<file path="src/rtl/isa_pkg.sv">
// ISA constants, field positions and the decoded bundle
// shared between the decode and execute stages.
package isa_pkg;

  localparam logic [3:0] OP_ADD  = 4'h0;
  localparam logic [3:0] OP_SUB  = 4'h1;
  localparam logic [3:0] OP_AND  = 4'h2;
  localparam logic [3:0] OP_OR   = 4'h3;
  localparam logic [3:0] OP_ADDI = 4'h4;
  localparam logic [3:0] OP_ANDI = 4'h5;
  localparam logic [3:0] OP_ORI  = 4'h6;
  localparam logic [3:0] OP_LI   = 4'h7;
  localparam logic [3:0] OP_LW   = 4'h8;
  localparam logic [3:0] OP_SW   = 4'h9;
  localparam logic [3:0] OP_BEQ  = 4'hA;
  localparam logic [3:0] OP_JMP  = 4'hB;
  localparam logic [3:0] OP_NOP  = 4'hE;
  localparam logic [3:0] OP_HALT = 4'hF;

  localparam int INSTR_W = 16;
  localparam int OPC_LSB = 12;
  localparam int RD_LSB  = 9;
  localparam int RS1_LSB = 6;
  localparam int RS2_LSB = 3;
  localparam int IMM_LSB = 0;

  typedef enum logic [1:0] {
    OCC_EMPTY = 2'd0,
    OCC_FULL  = 2'd1,
    OCC_SKID  = 2'd2
  } occ_e;

  typedef struct packed {
    logic [3:0] opcode;
    logic [2:0] rd;
    logic [2:0] rs1;
    logic [2:0] rs2;
    logic [7:0] imm8;
    logic       sext;
    logic       uses_imm;
    logic       reg_write;
    logic       mem_read;
    logic       mem_write;
    logic       branch;
    logic       halt;
    logic       illegal;
  } dec_t;

  localparam int DEC_W = $bits(dec_t);

endpackage

</file>
<file path="src/rtl/instr_decode_stage_if.sv">
// Fetch-side and execute-side handshake bundle
// of the decode stage.
interface instr_decode_stage_if #(
  parameter int PC_WIDTH = 8
);
  logic                in_valid;
  logic                in_ready;
  logic [15:0]         in_instr;
  logic [PC_WIDTH-1:0] in_pc;
  logic                out_valid;
  logic                out_ready;
  logic [PC_WIDTH-1:0] out_pc;
  logic [3:0]          out_opcode;
  logic [2:0]          out_rd;
  logic [2:0]          out_rs1;
  logic [2:0]          out_rs2;
  logic [7:0]          out_imm8;
  logic                out_sign_extend_en;
  logic                out_uses_imm;
  logic                out_reg_write;
  logic                out_mem_read;
  logic                out_mem_write;
  logic                out_branch;
  logic                out_halt;
  logic                out_illegal;

  modport slave (
    input  in_valid, in_instr, in_pc, out_ready,
    output in_ready, out_valid, out_pc,
    output out_opcode, out_rd, out_rs1, out_rs2,
    output out_imm8, out_sign_extend_en,
    output out_uses_imm, out_reg_write,
    output out_mem_read, out_mem_write,
    output out_branch, out_halt, out_illegal
  );

  modport master (
    output in_valid, in_instr, in_pc, out_ready,
    input  in_ready, out_valid, out_pc,
    input  out_opcode, out_rd, out_rs1, out_rs2,
    input  out_imm8, out_sign_extend_en,
    input  out_uses_imm, out_reg_write,
    input  out_mem_read, out_mem_write,
    input  out_branch, out_halt, out_illegal
  );
endinterface

</file>
<file path="src/rtl/instr_field_decode.sv">
// Combinational split of an instruction word into
// fields and control flags.
module instr_field_decode
  import isa_pkg::*;
(
  input  logic [INSTR_W-1:0] instr,
  output dec_t               dec
);

  // field slices plus opcode -> control flag table
  always_comb begin
    dec        = '0;
    dec.opcode = instr[OPC_LSB +: 4];
    dec.rd     = instr[RD_LSB +: 3];
    dec.rs1    = instr[RS1_LSB +: 3];
    dec.rs2    = instr[RS2_LSB +: 3];
    dec.imm8   = instr[IMM_LSB +: 8];
    unique case (dec.opcode)
      OP_ADD, OP_SUB, OP_AND, OP_OR: begin
        dec.reg_write = 1'b1;
      end
      OP_ADDI: begin
        dec.sext      = 1'b1;
        dec.uses_imm  = 1'b1;
        dec.reg_write = 1'b1;
      end
      OP_ANDI, OP_ORI, OP_LI: begin
        dec.uses_imm  = 1'b1;
        dec.reg_write = 1'b1;
      end
      OP_LW: begin
        dec.sext      = 1'b1;
        dec.uses_imm  = 1'b1;
        dec.reg_write = 1'b1;
        dec.mem_read  = 1'b1;
      end
      OP_SW: begin
        dec.sext      = 1'b1;
        dec.uses_imm  = 1'b1;
        dec.mem_write = 1'b1;
      end
      OP_BEQ, OP_JMP: begin
        dec.sext     = 1'b1;
        dec.uses_imm = 1'b1;
        dec.branch   = 1'b1;
      end
      OP_NOP: begin
      end
      OP_HALT: begin
        dec.halt = 1'b1;
      end
      default: begin
        dec.illegal = 1'b1;
      end
    endcase
  end

endmodule

</file>
<file path="src/rtl/instr_decode_stage.sv">
// Registered decode stage with a 2-entry skid buffer,
// flush and a sticky halt.
module instr_decode_stage
  import isa_pkg::*;
#(
  parameter int PC_WIDTH = 8
) (
  input  logic                  clk,
  input  logic                  rst,
  input  logic                  flush,
  instr_decode_stage_if.slave   bus
);

  dec_t                in_dec;
  occ_e                state_q, state_d;
  logic                halted_q, halted_d;
  logic                in_ready_q, in_ready_d;
  dec_t                out_q, out_d;
  dec_t                skid_q, skid_d;
  logic [PC_WIDTH-1:0] out_pc_q, out_pc_d;
  logic [PC_WIDTH-1:0] skid_pc_q, skid_pc_d;
  logic                in_fire;
  logic                out_fire;
  logic                out_valid;

  instr_field_decode u_dec (
    .instr (bus.in_instr),
    .dec   (in_dec)
  );

  assign out_valid = (state_q != OCC_EMPTY);
  assign in_fire   = bus.in_valid & in_ready_q;
  assign out_fire  = out_valid & bus.out_ready;

  // next occupancy, register contents and ready
  always_comb begin
    state_d   = state_q;
    halted_d  = halted_q;
    out_d     = out_q;
    out_pc_d  = out_pc_q;
    skid_d    = skid_q;
    skid_pc_d = skid_pc_q;
    if (flush) begin
      state_d = OCC_EMPTY;
    end else begin
      if (in_fire && in_dec.halt) begin
        halted_d = 1'b1;
      end
      unique case (state_q)
        OCC_EMPTY: begin
          if (in_fire) begin
            out_d    = in_dec;
            out_pc_d = bus.in_pc;
            state_d  = OCC_FULL;
          end
        end
        OCC_FULL: begin
          if (in_fire && out_fire) begin
            out_d    = in_dec;
            out_pc_d = bus.in_pc;
          end else if (out_fire) begin
            state_d = OCC_EMPTY;
          end else if (in_fire) begin
            skid_d    = in_dec;
            skid_pc_d = bus.in_pc;
            state_d   = OCC_SKID;
          end
        end
        OCC_SKID: begin
          if (out_fire) begin
            out_d    = skid_q;
            out_pc_d = skid_pc_q;
            state_d  = OCC_FULL;
          end
        end
        default: begin
          state_d = OCC_EMPTY;
        end
      endcase
    end
    in_ready_d = (state_d != OCC_SKID) & ~halted_d;
  end

  // state and data registers
  always_ff @(posedge clk or posedge rst) begin
    if (rst) begin
      state_q    <= OCC_EMPTY;
      halted_q   <= 1'b0;
      in_ready_q <= 1'b1;
      out_q      <= '0;
      out_pc_q   <= '0;
      skid_q     <= '0;
      skid_pc_q  <= '0;
    end else begin
      state_q    <= state_d;
      halted_q   <= halted_d;
      in_ready_q <= in_ready_d;
      out_q      <= out_d;
      out_pc_q   <= out_pc_d;
      skid_q     <= skid_d;
      skid_pc_q  <= skid_pc_d;
    end
  end

  assign bus.in_ready           = in_ready_q;
  assign bus.out_valid          = out_valid;
  assign bus.out_pc             = out_pc_q;
  assign bus.out_opcode         = out_q.opcode;
  assign bus.out_rd             = out_q.rd;
  assign bus.out_rs1            = out_q.rs1;
  assign bus.out_rs2            = out_q.rs2;
  assign bus.out_imm8           = out_q.imm8;
  assign bus.out_sign_extend_en = out_q.sext;
  assign bus.out_uses_imm       = out_q.uses_imm;
  assign bus.out_reg_write      = out_q.reg_write;
  assign bus.out_mem_read       = out_q.mem_read;
  assign bus.out_mem_write      = out_q.mem_write;
  assign bus.out_branch         = out_q.branch;
  assign bus.out_halt           = out_q.halt;
  assign bus.out_illegal        = out_q.illegal;

endmodule

</file>
<file path="src/flat_wrapper.sv">
// flat-port wrapper written by rule: the top's interface ports become plain ports
module instr_decode_stage_flat import isa_pkg::*;
#(
  parameter int PC_WIDTH = 8
)
  (clk, rst, flush, bus_in_valid, bus_in_instr, bus_in_pc, bus_out_ready, bus_in_ready, bus_out_valid, bus_out_pc, bus_out_opcode, bus_out_rd, bus_out_rs1, bus_out_rs2, bus_out_imm8, bus_out_sign_extend_en, bus_out_uses_imm, bus_out_reg_write, bus_out_mem_read, bus_out_mem_write, bus_out_branch, bus_out_halt, bus_out_illegal);
  instr_decode_stage_if #(.PC_WIDTH(PC_WIDTH)) bus_i ();
  input  logic clk;
  input  logic rst;
  input  logic flush;
  input wire logic [$bits(bus_i.in_valid)-1:0] bus_in_valid;
  input wire logic [$bits(bus_i.in_instr)-1:0] bus_in_instr;
  input wire logic [$bits(bus_i.in_pc)-1:0] bus_in_pc;
  input wire logic [$bits(bus_i.out_ready)-1:0] bus_out_ready;
  output wire logic [$bits(bus_i.in_ready)-1:0] bus_in_ready;
  output wire logic [$bits(bus_i.out_valid)-1:0] bus_out_valid;
  output wire logic [$bits(bus_i.out_pc)-1:0] bus_out_pc;
  output wire logic [$bits(bus_i.out_opcode)-1:0] bus_out_opcode;
  output wire logic [$bits(bus_i.out_rd)-1:0] bus_out_rd;
  output wire logic [$bits(bus_i.out_rs1)-1:0] bus_out_rs1;
  output wire logic [$bits(bus_i.out_rs2)-1:0] bus_out_rs2;
  output wire logic [$bits(bus_i.out_imm8)-1:0] bus_out_imm8;
  output wire logic [$bits(bus_i.out_sign_extend_en)-1:0] bus_out_sign_extend_en;
  output wire logic [$bits(bus_i.out_uses_imm)-1:0] bus_out_uses_imm;
  output wire logic [$bits(bus_i.out_reg_write)-1:0] bus_out_reg_write;
  output wire logic [$bits(bus_i.out_mem_read)-1:0] bus_out_mem_read;
  output wire logic [$bits(bus_i.out_mem_write)-1:0] bus_out_mem_write;
  output wire logic [$bits(bus_i.out_branch)-1:0] bus_out_branch;
  output wire logic [$bits(bus_i.out_halt)-1:0] bus_out_halt;
  output wire logic [$bits(bus_i.out_illegal)-1:0] bus_out_illegal;
  assign bus_i.in_valid = bus_in_valid;
  assign bus_i.in_instr = bus_in_instr;
  assign bus_i.in_pc = bus_in_pc;
  assign bus_i.out_ready = bus_out_ready;
  assign bus_in_ready = bus_i.in_ready;
  assign bus_out_valid = bus_i.out_valid;
  assign bus_out_pc = bus_i.out_pc;
  assign bus_out_opcode = bus_i.out_opcode;
  assign bus_out_rd = bus_i.out_rd;
  assign bus_out_rs1 = bus_i.out_rs1;
  assign bus_out_rs2 = bus_i.out_rs2;
  assign bus_out_imm8 = bus_i.out_imm8;
  assign bus_out_sign_extend_en = bus_i.out_sign_extend_en;
  assign bus_out_uses_imm = bus_i.out_uses_imm;
  assign bus_out_reg_write = bus_i.out_reg_write;
  assign bus_out_mem_read = bus_i.out_mem_read;
  assign bus_out_mem_write = bus_i.out_mem_write;
  assign bus_out_branch = bus_i.out_branch;
  assign bus_out_halt = bus_i.out_halt;
  assign bus_out_illegal = bus_i.out_illegal;
  instr_decode_stage #(.PC_WIDTH(PC_WIDTH)) u_core (.clk(clk), .rst(rst), .flush(flush), .bus(bus_i));
endmodule
</file>
<file path="config.mk">
export PLATFORM = ihp-sg13g2
export DESIGN_NAME = instr_decode_stage_flat
export DESIGN_NICKNAME = d
export VERILOG_FILES = /design/src/rtl/isa_pkg.sv /design/src/rtl/instr_decode_stage_if.sv /design/src/rtl/instr_field_decode.sv /design/src/rtl/instr_decode_stage.sv /design/src/flat_wrapper.sv
export SDC_FILE = /design/constraint.sdc
export NUM_CORES = 1
export LEC_CHECK = 0
export BUFFER_PORTS_ARGS = -buffer_cell sg13g2_buf_4
export CAP_MARGIN = 20
export CORE_AREA = 24 24 132 135
export DETAILED_ROUTE_END_ITERATION = 7
export DIE_AREA = 0 0 156 159
export GPL_TIMING_DRIVEN = 0
export PLACE_DENSITY = 0.76
export SYNTH_ARGS = -nofsm -noshare
export SYNTH_HDL_FRONTEND = slang
export SYNTH_SLANG_ARGS = --single-unit
</file>
<file path="constraint.sdc">
create_clock -name clk -period 1.4 [get_ports clk]
set_input_delay 0.07 -clock clk [delete_from_list [all_inputs] [get_ports clk]]
set_output_delay 0.07 -clock clk [all_outputs]
set_load 0.01 [all_outputs]
</file>
==> summary.md <==
| Metric | Value |
|---|---|
| Longest individual stage delay on the worst path | 0.22 ns |
| Crit path max fanout | 8 |
| Count of nets after finishing | 400 |
| Net Sw Power | 0.620 mW |
| Number of clock buffers inserted by TritonCTS | 17 |
| H-tree levels | 4 |
| Clk Tree Root Cell | sg13g2_buf_4 |
| Number of well taps | 0 |
| Average via count per standard cell | 5.91 |
| Seq cells post-synth | 68 |
| Half-perimeter wire length after placement | 8100 um |
| Relative contribution of sequential cells to total power | 61.9% |
| Ratio of cells with drive above 1 in the final layout | 27.6% |
| Min-delay worst type | input pin to flop |
| Seq/Total Area, Yosys | 60.1% |
| Number of hold violations in the final report | 0 |
| RD Place Congestion | 0.562 |
| Max Fclk | 0.768 GHz |
| Area of the mapped netlist | 5540 um^2 |
| Average footprint of a synthesized cell | 23.9 um^2 |
| Instance area after placement | 6680 um^2 |
| Clock tree from TritonCTS | done |
| Total nets after synthesis | 261 |
| Worst-case hold slack | 0.0423 ns |
| Tot GR Track Use | 6.32% |
| Number of failing setup endpoints in the final timing report | 0 |
| Max-slew violation count | 0 |
| Worst-skew pair later-pin latency | 0.33 ns |
| Number of top-level pins | 68 |
| Outcome | complete, but fails checks |
| Post-Syn Instances | 232 |
| Violated checks | fanout limit |
| Crit path launch type | flop |
| Biggest area contributors in the synthesized netlist | sg13g2_dfrbpq_1 (60%), sg13g2_mux2_1 (26%), sg13g2_o21ai_1 (2.8%) |
| Sink Count | 68 |
| Number of cell rows | 28 |
| Pleak | 309 nW |
| Maximum vdd drop | 4.65 mV |
| Starting density of the core | 48.5% |
| Number of unique standard cell types used by synthesis | 22 |
| DIE WIDTH | 156 um |
| DRT Pass-1 Iters | 4 |
| Setup slack of the critical path after layout | 0.0980 ns |
| Number of maximum-capacitance violations | 0 |
| Largest net degree at the start of global routing | 17 |
| Yosys synthesis warning count | 1 |
| Part of the power in the clock network | 34.1% |
| Core area | 11400 um^2 |
| Critical path required time | 1.61 ns |
| Via Count | 2250 |
| Crit path arrival time | 1.52 ns |
| Biggest area consumer among synthesized cells | sg13g2_dfrbpq_1 |
| Crit-path cells | nor2b_1, buf_2, nand2_2, a21oi_2, buf_1, buf_8, buf_4, mux2_1 |
| Remaining global-route overflow | 0 |
| Floorplan die height | 159 um |
| Port Buf Inserts | 67 |
| Pin slew with the least headroom to its limit | 0.264 ns |
| Internal cell power | 3.61 mW |
| Type of the worst setup path | flop to flop |
| Initial detailed-routing violation count | 99 |
| Pre-CTS setup slack | -0.104 ns |
| Register clock-pin slew on the reported worst setup and hold paths | 0.03 ns |
| Final routed wirelength across all metal layers | 10900 um |
| Number of global-route vias before repair | 2516 |
| Routed wirelength normalized by instance count | 28.7 um |
| Unrepaired setup endpoints after global routing | no |
| Critical Path Slowest Stage Cell | sg13g2_dfrbpq_1 |
| Wire length of the first global-routing pass | 17100 um |
| Fin Setup TNS | 0 ns |
| Pins over their fanout limit | 1 |
| Fillers | 504 |
| Die outline area | 24800 um^2 |
| Summed area of non-filler cells in the final layout | 7640 um^2 |
| Proportion of power drawn by combinational gates | 4.0% |
| Antenna-violating nets left | 0 |
| Fraction of post-synthesis cell area in the top cell type by area | 60.1% |
| Setup clock skew after layout | 0.00319 ns |
| Tightest slew margin relative to the limit | 89.5% |
| Switching power as a share of total power | 14.7% |
| Fin crit period | 1.30 ns |
| Number of buffers between clock root and the deepest sink | 2 |
| Crit share post-route | 93.0% |
| DRC Markers | 0 |
| Area added between synthesis and finish | 37.7% |
| Initial antenna violation count | 0 |
| Element type at the critical path end | flop |
| Antenna diode count | 0 |
| PwrDens | 554 nW/um^2 |
-- layer usage --
metal	part of all wire, %	vias to the layer above	routed length [um]	track usage [%]
Metal5	0	-	0	0
Metal4	1.7	0	182	0
Metal3	47	26	5170	10.8
Metal1	-	1149	-	-
Metal2	51	1075	5580	14.8
-- cells by family after synthesis --
kind of cell | count (synthesis) | synth area share (%)
flops | 68 | 60.1
simple gates | 40 | 6.09
mux | 80 | 26.2
xor+xnor | 1 | 0.262
buf+inv | 22 | 3.80
compound gates | 21 | 3.53
-- registers in the layout, summed over array words and instances, names as in the netlist --
signal,cells
u_core.skid_q,24
u_core.bus.out_pc,8
u_core.skid_pc_q,8
u_core.bus.out_imm8,7
u_core.bus.out_opcode,4
u_core.bus.out_rd,3
u_core.bus.out_rs1,2
u_core.state_q,2
u_core.bus.in_ready,1
u_core.bus.out_branch,1
u_core.bus.out_halt,1
u_core.bus.out_illegal,1
u_core.bus.out_mem_read,1
u_core.bus.out_mem_write,1
u_core.bus.out_reg_write,1
u_core.bus.out_sign_extend_en,1
u_core.bus.out_uses_imm,1
u_core.halted_q,1
-- through the flow --
step | cells | power, mW | util [%]
6_report | 381 | 4.23 | 66.8
5_1_grt | 381 | 4.34 | 66.8
4_1_cts | 379 | 4.24 | 66.5
3_5_place_dp | 321 | 2.77 | 58.4
3_3_place_gp | 299 | 2.76 | 57.0
2_1_floorplan | 232 | 2.70 | -
-- Yosys cell counts --
cell and n:
sg13g2_nand4_1 1, sg13g2_dfrbpq_1 68, sg13g2_a21oi_2 1, sg13g2_inv_1 4, sg13g2_nand2_1 19, sg13g2_nor2b_1 6
sg13g2_nand2b_1 2, sg13g2_o21ai_1 17, sg13g2_nand3b_1 2, sg13g2_mux2_1 78, sg13g2_a21oi_1 3, sg13g2_nand3_1 2
sg13g2_mux2_2 2, sg13g2_or2_1 2, sg13g2_nand2_2 1, sg13g2_xnor2_1 1, sg13g2_nor2_1 3, sg13g2_nor3_1 1
sg13g2_buf_1 10, sg13g2_nor2b_2 1, sg13g2_buf_2 5, sg13g2_buf_8 3
-- cells in the final DEF, fill, tap and decap left out, drive strengths merged --
cell type / Yosys / final
or2: 2 / 2
nand3b: 2 / 2
nor2b: 7 / 7
nor2: 3 / 3
inv: 4 / 16
dlygate4sd3: 0 / 27
dfrbpq: 68 / 68
nor3: 1 / 1
nand4: 1 / 1
mux2: 80 / 80
xnor2: 1 / 1
buf: 18 / 128
a21oi: 4 / 4
nand3: 2 / 2
nand2b: 2 / 2
nand2: 20 / 20
o21ai: 17 / 17
-- what timing repair did --
| item | 4_1_cts | 5_1_grt |
|---|---|---|
| pin swaps | 1 | 1 |
| endpoints found under the hold margin | 31 | 0 |
| setup endpoints to repair | 24 | 29 |
| hold buffers | 27 | 0 |
| gates resized for setup | 3 | 5 |
| setup buffers | 2 | 2 |
-- critical path, delay by kind of cell, from the launching register on --
family,cells,cell delay (ns)
buf+inv,4,0.45
flops,1,0.22
simple gates,2,0.20
mux,1,0.18
compound gates,1,0.13
-- worst paths after layout --
path	start	end	slack, ns	cells past startpoint
max	u_core.state_q[1]$_DFF_PP0_	u_core.bus.out_pc[5]$_DFFE_PP0P_	0.1	8
min in group asynchronous	rst	u_core.skid_q[9]$_DFFE_PP0P_	0.06	3
max reg2reg	u_core.state_q[1]$_DFF_PP0_	u_core.bus.out_pc[5]$_DFFE_PP0P_	0.1	8
min reg2reg	u_core.skid_q[7]$_DFFE_PP0P_	u_core.skid_q[7]$_DFFE_PP0P_	0.28	2
max in group asynchronous	rst	u_core.bus.out_imm8[6]$_DFFE_PP0P_	0.85	5
min	bus_in_valid	u_core.state_q[1]$_DFF_PP0_	0.04	4
-- power by group through the flow --
stage	combinational, mW	sequential, mW	clock, mW
2_1_floorplan	0.0511	2.64	0
3_3_place_gp	0.113	2.65	0
3_5_place_dp	0.122	2.64	0
4_1_cts	0.170	2.62	1.46
5_1_grt	0.185	2.61	1.55
6_report	0.171	2.62	1.44
-- final cells by class --
class | count | area [um^2] | area share, %
Sequential cell | 68 | 3330 | 43.6
Multi-Input combinational cell | 142 | 2000 | 26.2
Timing Repair Buffer | 120 | 1630 | 21.4
Clock buffer | 17 | 392 | 5.13
Buffer | 18 | 189 | 2.47
Clock inverter | 12 | 65.3 | 0.856
Inverter | 4 | 23.6 | 0.309
Note: power is estimated with default switching activity, not from simulation.
